<file path="src/rtl/scytale_codec.sv">
// Scytale encrypt/decrypt codec: buffers a message, then streams it column-wise with valid/ready backpressure.
// Optional macro SCYTALE_PAD_EN: emit the full key_N*key_M matrix, padding missing characters with PAD_CHAR.
module scytale_codec #(
    parameter int                 D_WIDTH       = 8,
    parameter int                 KEY_WIDTH     = 8,
    parameter int                 MAX_NOF_CHARS = 50,
    parameter logic [D_WIDTH-1:0] START_TOKEN   = 8'hFA,
    parameter logic [D_WIDTH-1:0] PAD_CHAR      = 8'h00
) (
    input  logic                 clk,
    input  logic                 rst,
    input  logic [D_WIDTH-1:0]   data_i,
    input  logic                 valid_i,
    output logic                 ready_o,
    input  logic                 mode_i,
    input  logic [KEY_WIDTH-1:0] key_N,
    input  logic [KEY_WIDTH-1:0] key_M,
    output logic                 busy,
    output logic [D_WIDTH-1:0]   data_o,
    output logic                 valid_o,
    input  logic                 ready_i,
    output logic                 last_o,
    output logic                 err_o
);
    // Handshake: a character moves on input when valid_i && ready_o at posedge clk,
    // and on output when valid_o && ready_i; the output side holds data_o/last_o while stalled.

    localparam int AW = 2 * KEY_WIDTH + 1;
    localparam int CW = $clog2(MAX_NOF_CHARS + 1);
    localparam int IW = (MAX_NOF_CHARS > 1) ? $clog2(MAX_NOF_CHARS) : 1;

    typedef enum logic {COLLECT, EMIT} state_t;

    state_t             state_q, state_d;
    logic [D_WIDTH-1:0] buf_q [MAX_NOF_CHARS];
    logic [CW-1:0]      count_q, count_d;
    logic               ovf_q, ovf_d;
    logic [AW-1:0]      k_q, k_d, j_q, j_d, s_q, s_d, l_q, l_d;
    logic [D_WIDTH-1:0] data_q, data_d;
    logic               valid_q, valid_d, last_q, last_d, err_q, err_d;
    logic               buf_clr, buf_wr, load;
    logic [AW-1:0]      fetch_k, next_k, count_ext, tok_len;
    logic               tok_err;

    // True when index k in column j is the final one emitted for stride s and length l.
    function automatic logic is_last(input logic [AW-1:0] k, input logic [AW-1:0] j,
                                     input logic [AW-1:0] s, input logic [AW-1:0] l);
        logic [AW-1:0] j1;
        j1 = j + AW'(1);
        return ((k + s) >= l) && ((j1 >= s) || (j1 >= l));
    endfunction

    assign count_ext = AW'(count_q);
    assign next_k    = k_q + s_q;

`ifdef SCYTALE_PAD_EN
    logic [2*KEY_WIDTH-1:0] prod;
    assign prod    = {{KEY_WIDTH{1'b0}}, key_N} * {{KEY_WIDTH{1'b0}}, key_M};
    assign tok_len = {1'b0, prod};
    assign tok_err = ovf_q || (key_N == '0) || (key_M == '0) ||
                     (count_ext > tok_len) || (tok_len > AW'(MAX_NOF_CHARS));
`else
    assign tok_len = count_ext;
    assign tok_err = ovf_q || (key_N == '0) || (key_M == '0);
`endif

    always_comb begin
        state_d = state_q;
        count_d = count_q;
        ovf_d   = ovf_q;
        k_d     = k_q;
        j_d     = j_q;
        s_d     = s_q;
        l_d     = l_q;
        data_d  = data_q;
        valid_d = valid_q;
        last_d  = last_q;
        err_d   = 1'b0;
        buf_clr = 1'b0;
        buf_wr  = 1'b0;
        load    = 1'b0;
        fetch_k = '0;
        case (state_q)
            COLLECT: begin
                if (valid_i) begin
                    if (data_i != START_TOKEN) begin
                        if (count_q < CW'(MAX_NOF_CHARS)) begin
                            buf_wr  = 1'b1;
                            count_d = count_q + CW'(1);
                        end else begin
                            ovf_d = 1'b1;
                        end
                    end else if (count_q != '0) begin
                        if (tok_err) begin
                            err_d   = 1'b1;
                            buf_clr = 1'b1;
                            count_d = '0;
                            ovf_d   = 1'b0;
                        end else begin
                            s_d     = mode_i ? AW'(key_M) : AW'(key_N);
                            l_d     = tok_len;
                            k_d     = '0;
                            j_d     = '0;
                            load    = 1'b1;
                            valid_d = 1'b1;
                            last_d  = is_last('0, '0, s_d, l_d);
                            state_d = EMIT;
                        end
                    end
                end
            end
            EMIT: begin
                if (valid_q && ready_i) begin
                    if (last_q) begin
                        valid_d = 1'b0;
                        last_d  = 1'b0;
                        count_d = '0;
                        ovf_d   = 1'b0;
                        state_d = COLLECT;
                    end else begin
                        // Column exhausted: the last-index test guarantees column j+1 exists.
                        if (next_k < l_q) begin
                            k_d = next_k;
                        end else begin
                            k_d = j_q + AW'(1);
                            j_d = j_q + AW'(1);
                        end
                        fetch_k = k_d;
                        load    = 1'b1;
                        last_d  = is_last(k_d, j_d, s_q, l_q);
                    end
                end
            end
            default: state_d = COLLECT;
        endcase
        if (load) begin
            data_d = (fetch_k < count_ext) ? buf_q[fetch_k[IW-1:0]] : PAD_CHAR;
        end
    end

    always_ff @(posedge clk) begin
        if (rst) begin
            state_q <= COLLECT;
            count_q <= '0;
            ovf_q   <= 1'b0;
            k_q     <= '0;
            j_q     <= '0;
            s_q     <= '0;
            l_q     <= '0;
            data_q  <= '0;
            valid_q <= 1'b0;
            last_q  <= 1'b0;
            err_q   <= 1'b0;
        end else begin
            state_q <= state_d;
            count_q <= count_d;
            ovf_q   <= ovf_d;
            k_q     <= k_d;
            j_q     <= j_d;
            s_q     <= s_d;
            l_q     <= l_d;
            data_q  <= data_d;
            valid_q <= valid_d;
            last_q  <= last_d;
            err_q   <= err_d;
        end
    end

    always_ff @(posedge clk) begin
        if (rst || buf_clr) begin
            for (int i = 0; i < MAX_NOF_CHARS; i++) buf_q[i] <= '0;
        end else if (buf_wr) begin
            buf_q[count_q[IW-1:0]] <= data_i;
        end
    end

    assign ready_o = (state_q == COLLECT);
    assign busy    = (state_q == EMIT);
    assign data_o  = data_q;
    assign valid_o = valid_q;
    assign last_o  = last_q;
    assign err_o   = err_q;

endmodule

</file>
<file path="config.mk">
export PLATFORM = asap7
export DESIGN_NAME = scytale_codec
export DESIGN_NICKNAME = d
export VERILOG_FILES = /design/src/rtl/scytale_codec.sv
export SDC_FILE = /design/constraint.sdc
export NUM_CORES = 1
export LEC_CHECK = 0
export BUFFER_PORTS_ARGS = -buffer_cell BUFx2_ASAP7_75t_R
export CAP_MARGIN = 10
export CORE_MARGIN = 0.75
export CORE_UTILIZATION = 40
export CORNER = BC
export CTS_CLUSTER_SIZE = 8
export DETAILED_ROUTE_END_ITERATION = 10
export GPL_TIMING_DRIVEN = 0
export SYNTH_ARGS = -nofsm -noshare
export SYNTH_HDL_FRONTEND = slang
export SYNTH_SLANG_ARGS = --single-unit
</file>
<file path="constraint.sdc">
# times in ps, capacitances in fF
create_clock -name clk -period 720 [get_ports clk]
set_input_delay 36 -clock clk [delete_from_list [all_inputs] [get_ports clk]]
set_output_delay 36 -clock clk [all_outputs]
set_load 3 [all_outputs]
</file>
# --- Word-level counts from Yosys, hierarchy flattened ---
# Memory sizes are Yosys's and may differ from the RTL's.
# Cells that the tools add are included.
totals:
  ff_bits: 76
  mem_count: 1
  rom_bits: 0
  wordCells: 136
  ramBits: 400
  output_inout_bits: 13
  latchBits: 0
classes:
  n_addsub: 5
  reduce_logical: 18
  multipliers: 0
  div: 0
  n_eq_ne: 12
  n_lt_le_gt_ge: 9
  shifts: 0
  mux: 77
  n_bitwise: 3
memory_table:
  columns: ["name", "words", "width", "rd", "rd_ports_with_merged_regs", "write_ports", "line", "source"]
  rows:
  - ["buf_q", 50, 8, 1, 0, 50, "35", "logic [D_WIDTH-1:0] buf_q [MAX_NOF_CHARS];"]
ops:
  columns: ["op", "n"]
  rows:
  - ["2-to-1 mux 17 bit", 19]
  - ["case mux 17 bit (2 select lines)", 2]
  - ["2-to-1 mux 6 bit", 8]
  - ["2-to-1 mux 1 bit", 39]
  - ["adder 17 x 1 -> 17 bit (second input constant)", 2]
  - ["adder 17 bit", 2]
  - [">= comparator 17 x 6 -> 1 bit", 2]
  - ["less-than comparator 17 x 6 -> 1 bit", 2]
  - ["2-to-1 mux 8 bit", 3]
  - ["AND reduction 6 bit", 4]
  - [">= comparator 17 bit", 1]
  - ["logical NOT 8 bit", 2]
  - ["case mux 6 bit (2 select lines)", 1]
  - ["case mux 1 bit (2 select lines)", 5]
  - ["AND reduction 5 bit", 2]
  - [">= comparator 1 x 8 -> 1 bit (first input constant)", 1]
  - [">= comparator 8 x 6 -> 1 bit", 1]
  - ["!= test 2 bit (second input constant)", 4]
  - ["!= test 8 bit (second input constant)", 1]
  - ["OR reduction 8 bit", 1]
  - ["adder 6 x 1 -> 6 bit (second input constant)", 1]
  - [">= comparator 1 x 6 -> 1 bit (first input constant)", 1]
  - ["less-than comparator 6 bit (second input constant)", 1]
  - ["!= test 2 x 1 -> 1 bit (second input constant)", 3]
  - ["other kinds (7)", 16]

# --- Longest topological paths before layout ---
# Gate-level depths: netlist of run 1.
depth:
  word_depth: 13
  mapped_depth: 25
  mapped_depth_nobuf: 22

# --- Worst setup path before layout of run 1 ---
# OpenSTA, ideal clock, no wires.
synth_timing:
  path_kind: "reg-to-reg"
  startpoint: "register s_q[1]"
  endpoint: "register last_q (netlist: last_o)"
  setup_slack_ps: 130.6
  path_stages_with_launch: 25
  period_less_slack_ps: 589.4
  arrival_ps: 577.1
  n_path_buf: 2
  required_time_ps: 707.7
  path_cell_list: "DFFHQNx1 > BUFx6f > INVx1 > FAx1 > MAJx2 > OAI21x1 > AOI221x1 > OR4x1 > AO221x1 > OR4x1 > BUFx6f > OR3x1 > AO21x1 > FAx1 > INVx1 > OR3x1 > AOI22x1 > AO21x1 > OA221x2 > AO221x2 > AND3x2 > XOR2x2 > AND4x1 > AND5x1 > AOI211x1"
synth_between:
  elab_chain_cells: 13
  word_cells_on_any_way: 20
  classes_between: "3 x add/sub; 4 x order compare; 11 x mux; 2 x reduce/logical"
synth_rtl:
  columns: ["element", "line", "source"]
  rows:
  - ["start, declared", "38", "logic [AW-1:0] k_q, k_d, j_q, j_d, s_q, s_d, l_q, l_d;"]
  - ["start signal, assigned", "148", "s_q <= '0;"]
  - ["start signal, assigned", "160", "s_q <= s_d;"]
  - ["adder 17 bit", "54", "assign next_k = k_q + s_q;"]
  - ["less-than comparator 17 x 6 -> 1 bit", "122", "if (next_k < l_q) begin"]
  - ["2-to-1 mux 17 bit", "122", null]
  - ["2-to-1 mux 17 bit", "114", "if (last_q) begin"]
  - ["2-to-1 mux 17 bit", "113", "if (valid_q && ready_i) begin"]
  - ["2-to-1 mux 17 bit", "83", "case (state_q)"]
  - ["adder 17 x 1 -> 17 bit", "49", "j1 = j + AW'(1);"]
  - [">= comparator 17 bit or >= comparator 17 x 6 -> 1 bit (tied branches)", "50", "return ((k + s) >= l) && ((j1 >= s) || (j1 >= l));"]
  - ["logical OR 1 bit", "50", null]
  - ["logical AND 1 bit *", "50", null]
  - ["2-to-1 mux 1 bit *", "114", null]
  - ["2-to-1 mux 1 bit *", "113", null]
  - ["case mux 1 bit (2 select lines) *", "83", null]
  - ["end signal, assigned", "164", "last_q <= last_d;"]
  - ["end, declared", "40", "logic valid_q, valid_d, last_q, last_d, err_q, err_d;"]
# Mark *: on every way between the ends. The rest lies on a longest branch, timed or not. The select of a mux whose other input is x is not followed.
# A chain may end at the register's enable or synchronous reset.

# --- Worst setup path after layout of run 1 ---
# Ends and elaborated chain as after synthesis.

==> reports/qor.yml, run 1 <==
floorplan:
  row_count: 114
  die_x_um: 32.5
  die-area_um2: 1060
  ios: 42
  coreArea_um2: 954
  start_util_pct: 40.3
  die_h_um: 32.5
power_and_ir_drop:
  power_leakage_nw: 314
  power.density_nw_per_um2: 5780
  total_power_mw: 2.43
  ir_worst_vdd_uv: 2480
placed_design:
  hpwl_um: 8750
  numPortBuffers: 39
  pre_cts_ws_ps: 77.4
  dpl.cell_count: 3661
  routabilityCongestion: 0.618
  dpl-instance-area_um2: 396
logic_synthesis:
  ys.flop_type: "DFFHQNx1"
  yosysMostFrequentCell: "AO21x1"
  async_reset_ff_share_pct: 0
  yosys_register_bits: 467
  yosys-top-cells-area: "DFFHQNx1 (35%), AO21x1 (15%), AND3x1 (11%)"
  syn_inst: 3336
  synth_common_cells: "AO21x1 (671), AND3x1 (502), DFFHQNx1 (467)"
  yosysWarningCount: 3
  synth-seq-area-share_pct: 35.4
  syn_area_per_cell_um2: 0.115
  netlist_area_um2: 385
  synth.top_cell.area_share_pct: 35.4
  synth_top_area_cell: "DFFHQNx1"
  synthDistinctLibCells: 51
  syn_nets: 3367
setup_path:
  cp_common_cell: "AO21x1"
  end_kind: "flop"
  startpoint_type: "flop"
  worstPathRequired_ps: 787
  cp_max_fo: 10
  arrival_ps: 720
  crit_path_top_delay_cell: "FAx1"
  path_buf_inv: 6
  cp_top_family: "compound AO/OA/AOI/OAI gates"
  slowest_delay_ps: 65
  criticalPathCategory: "reg2reg"
grt:
  grt_pass1_wl_um: 17000
  grt_max_degree: 11
  overflow: 0
  grt_pass1_vias: 26700
  grt_usage_pct: 13.2
clocking:
  htreeDepth: 3
  root_buffer: "BUFx8"
  clk_latency_ps: 77
  cts_buffers: 68
  cts_sinks: 467
  clk_path_buf_depth: 3
  cts_setup_buffers: 0
  cts_resized: 0
  cts_tree: "built"
  hold_buffers: 5
  cts.clk_slew.worst_paths_ps: 8
timing:
  skew_ps: 8.37
  period_minus_slack_ps: 653
  whs_ps: 3.48
  fmax_mhz: 1530
  rsz0062_at_grt: "no"
  setup_tns_ps: 0
  finalMaxSlewViolations: 0
  slew-limit-headroom_pct: 76.6
  worst_slack_ps: 67.1
  period_share_pct: 90.7
  hold_viol_final: 0
  worst_pin_slew_ps: 74.8
  setup_viol: 0
min_path:
  hp-class: "in2reg"
final_layout:
  drive_gt1_share_pct: 24.7
  antenna_cells: 0
  final_cell_area_um2: 420
  syn_to_final_growth_pct: 9.02
  layoutNonFillerInstCount: 3742
  fin_util_pct: 44.0
  nets: 3481
detailed_routing:
  routed_wl_um: 12100
  wl_per_cell_um: 3.24
  vias: 31600
  via_per_inst: 8.44
  drc: 0
  first_iter_violations: 790
  routed-wl-m4_um: 1500
  dr.pass1.iters: 4
  antenna_left: 0
  wl_m3_um: 5680
  routedLengthm2_um: 4610
run_status:
  status: "complete, no violations"
flow_run:
  drv_cap: 0
==> final timing paths <==
kind              startpoint   endpoint  slack, ps  cells past startpoint
setup / recovery      s_q[1]     last_o         67                     25
hold / removal      key_N[5]     s_q[5]          3                      3
setup reg to reg      s_q[1]     last_o         67                     25
hold reg to reg    data_o[6]  data_o[6]         45                      1
==> metal layers <==
layer / track usage (%) / vias up
M2: 31.5 / 17400
M1: - / 11600
M6: 0.0235 / 2
M3: 25.9 / 2356
M7: 0 / -
M4: 4.56 / 255
M5: 2.57 / 24
==> state kept, by name (all words and copies together), names as in the netlist <==
register and cells:
err_o 1, k_q 17, valid_o 1, ovf_q 1
buf_q 400, s_q 8, busy 1, data_o 8
j_q 17, l_q 6, count_q 6, last_o 1
==> logic make-up after synthesis <==
group           count (synthesis)  synth area share (%)
buf+inv                       720                  10.4
compound gates               1018                  26.7
simple gates                 1066                  24.9
flops                         467                  35.4
fa+ha+maj                      15                 0.549
xor+xnor                       50                  2.09
==> area by class of cell <==
class,instances,area [um2]
Fill cell,5082,534
Multi-Input combinational cell,2149,209
Sequential cell,467,136
Clock buffer,73,22.2
Inverter,464,20.3
Buffer,256,19.9
Tap cell,286,8.34
Timing Repair Buffer,44,3.21
Clock inverter,3,0.962
==> where the power goes <==
part | switching, mW | leakage, nW | total (mW) | internal (mW)
logic | 0.0629 | 214 | 0.0907 | 0.0275
registers | 0.00162 | 77.0 | 0.994 | 0.992
clock network | 0.467 | 23.0 | 1.34 | 0.875
==> cells in the final DEF (no fill, tap or decap), types with 20 or more instances in the layout <==
cell type	n
BUFx16f	63
NAND2x1	135
OAI22x1	20
AND2x2	179
DFFHQNx1	467
OAI21x1	29
XNOR2x2	33
NOR2x1	42
OR2x2	22
BUFx2	271
AOI21x1	21
OR3x1	108
AND3x1	502
AO221x1	28
AO21x1	671
OA21x2	64
INVx1	464
OA211x2	121
==> tightest hold or removal path, stage by stage <==
cell     delay (ps)
BUFx2            11
AO21x1           19
OA211x2          23
No activity file was read; power rests on OpenSTA's default activity.
==> run 2: changes to the inputs <==
--- a/config.mk
+++ b/config.mk
@@ -12,7 +12,7 @@
 export CORNER = BC
 export CTS_CLUSTER_SIZE = 8
 export DETAILED_ROUTE_END_ITERATION = 10
-export GPL_TIMING_DRIVEN = 0
+export GPL_TIMING_DRIVEN = 1
 export SYNTH_ARGS = -nofsm -noshare
 export SYNTH_HDL_FRONTEND = slang
 export SYNTH_SLANG_ARGS = --single-unit
==> run 2 against run 1 <==
Compared with the run above: die area unchanged; hold slack better by 2.1 ps; routed wire length fell by 16%; sequential cell count stayed put; critical endpoint unchanged; non-clock buffer count down 214.
==> reports/qor.yml, run 2 (same netlist as run 1, synthesis figures left out) <==
final_layout:
  final_cell_mix: "AO21x1 (671), AND3x1 (501), DFFHQNx1 (467), INVx1 (464), AND2x2 (179)"
  largest_reg_flops: 400  # unchanged
  antenna_cells: 0  # unchanged
  fin_util_pct: 42.4  # -1.6 points
  syn_to_final_growth_pct: 5.02
  drive_gt1_share_pct: 19.8  # -4.9 points
  final_cell_area_um2: 404  # -3.7%
  nets: 3267  # -6.1%
  fill_cells: 4763  # -6.3%
  final_common_cell: "AO21x1"
  top_register: "buf_q"
  top_regs: "buf_q (400), j_q (17), k_q (17)"
clocking:
  cts.clk_slew.worst_paths_ps: 9  # about the same
  cts_sinks: 467  # unchanged
  htreeDepth: 3  # unchanged
  cts_tree: "built"
  cts_buffers: 68  # unchanged
  clk_path_buf_depth: 3  # unchanged
  cts_resized: 0  # unchanged
  cts_setup_buffers: 0  # unchanged
  root_buffer: "BUFx8"
  clk_latency_ps: 76  # about the same
timing:
  period_minus_slack_ps: 652  # -0.511 ps
  worst_pin_slew_ps: 305  # +231 ps
  fmax_mhz: 1530  # about the same
  rsz0062_at_grt: "no"
  finalMaxSlewViolations: 0  # unchanged
  setup_viol: 0  # unchanged
  worst_slack_ps: 67.6  # +0.511 ps
  slew-limit-headroom_pct: 4.56  # -72 points
  hold_viol_final: 0  # unchanged
  setup_tns_ps: 0  # unchanged
  period_share_pct: 90.6  # about the same
  skew_ps: 8.25  # -0.121 ps
detailed_routing:
  antenna_left: 0  # unchanged
  wl_m3_um: 4750  # -16%
  routed-wl-m4_um: 1050  # -30%
  drc: 0  # unchanged
  dr.pass1.iters: 5  # +1
  routedLengthm2_um: 4210  # -8.7%
  vias: 29600  # -6.5%
  routed_wl_um: 10200  # -16%
  first_iter_violations: 975  # +23%
  wl_per_cell_um: 2.88  # -11%
  via_per_inst: 8.38  # -0.75%
run_status:
  status: "complete, no violations"
setup_path:
  cp_max_fo: 12  # +2
  worstPathRequired_ps: 786  # about the same
  crit_chain: "INVx1, FAx1, MAJx2, OAI21x1, AOI221x1, OR4x1, AO221x1, OR4x1, OA21x2, OR2x2, FAx1, INVx1, OR3x1, AOI22x1, AO21x1, OA221x2, AO221x2, AND3x2, XOR2x2, AND4x1, AND5x1, AOI211x1"
  crit_path_top_delay_cell: "DFFHQNx1"
  arrival_ps: 719  # about the same
  startpoint_type: "flop"
  slowest_delay_ps: 62  # -4 ps
  criticalPathCategory: "reg2reg"
  end_kind: "flop"
power_and_ir_drop:
  ir_worst_vdd_uv: 2370  # -4.3%
  total_power_mw: 2.40  # -1.1%
  power.density_nw_per_um2: 5940  # +2.7%
  power_leakage_nw: 298  # -5.3%
floorplan:
  coreArea_um2: 954  # unchanged
  die_x_um: 32.5  # unchanged
  row_count: 114  # unchanged
  start_util_pct: 40.3  # unchanged
  die_h_um: 32.5  # unchanged
  ios: 42  # unchanged
  die-area_um2: 1060  # unchanged
grt:
  grt_pass1_wl_um: 14900  # -12%
  grt_pass1_vias: 25200  # -5.7%
  grt_max_degree: 134  # +123
  grt_usage_pct: 11.1  # -2.1 points
  overflow: 0  # unchanged
placed_design:
  hpwl_um: 6290  # -28%
  numPortBuffers: 41  # +5.1%
  dpl-instance-area_um2: 380  # -4.0%
  routabilityCongestion: 0.596  # -3.6%
  pre_cts_ws_ps: 75.5  # -1.94 ps
min_path:
  hp-class: "in2reg"
flow_run:
  drv_cap: 0  # unchanged
[run 2: cell count changes in the layout (fill, tap and decap cells not counted), moves of 2 or more]
cell,change
BUFx16f,-3
BUFx3,+19
BUFx4f,-10
CKINVDCx12,+2
BUFx2,-222
CKINVDCx20,+2
[run 2: worst paths after layout]
path	startpoint	to	slack, ps	cells past startpoint
max reg2reg	s_q[1]	last_o	68	22
max	s_q[1]	last_o	68	22
min	data_i[3]	buf_q[1][3]	6	2
min reg2reg	data_o[6]	data_o[6]	36	1
[run 2: power by group]
part / internal (mW) / switching (mW) / leakage [nW]
clock: 0.850 / 0.478 / 22.7
combinational: 0.0206 / 0.0559 / 198
sequential: 0.992 / 0.00259 / 77.0
[run 2: worst max-delay path: cells and delay by family (launching register included)]
kind | cells | cell delay, ps
flops | 1 | 62
simple gates | 7 | 208
buf+inv | 2 | 51
compound gates | 9 | 196
fa+ha+maj | 3 | 92
xor+xnor | 1 | 25
[run 2: through the flow]
step | std cells | hold slack [ps]
global route | 3527 | 2.02
finish | 3527 | 5.60
detailed placement | 3444 | 35.5
CTS | 3527 | 1.37
global placement | 3444 | 35.7
floorplan | 3336 | 34.5
[run 2: cell type report]
| class | count | area (um2) | area share [%] |
|---|---|---|---|
| Multi-Input combinational cell | 2149 | 209 | 51.6 |
| Sequential cell | 467 | 136 | 33.7 |
| Clock buffer | 70 | 21.3 | 5.26 |
| Inverter | 464 | 20.3 | 5.02 |
| Tap cell | 286 | 8.34 | 2.06 |
| Timing Repair Buffer | 86 | 7.28 | 1.80 |
| Clock inverter | 5 | 2.25 | 0.556 |
[run 2: repair_timing]
item	4_1_cts	5_1_grt
hold buffers	8	0
endpoints found under the setup margin	0	0
endpoints found under the hold margin	12	0
[run 2: layer usage]
| metal | vias up | track usage, % | share of wire, % |
|---|---|---|---|
| M5 | 2 | 1.36 | 1.5 |
| M4 | 161 | 2.83 | 10 |
| M1 | 11200 | - | - |
| M3 | 1811 | 21.5 | 47 |
| M6 | 0 | 0 | 0.0098 |
| M2 | 16400 | 28.4 | 41 |
| M7 | - | 0 | 0 |
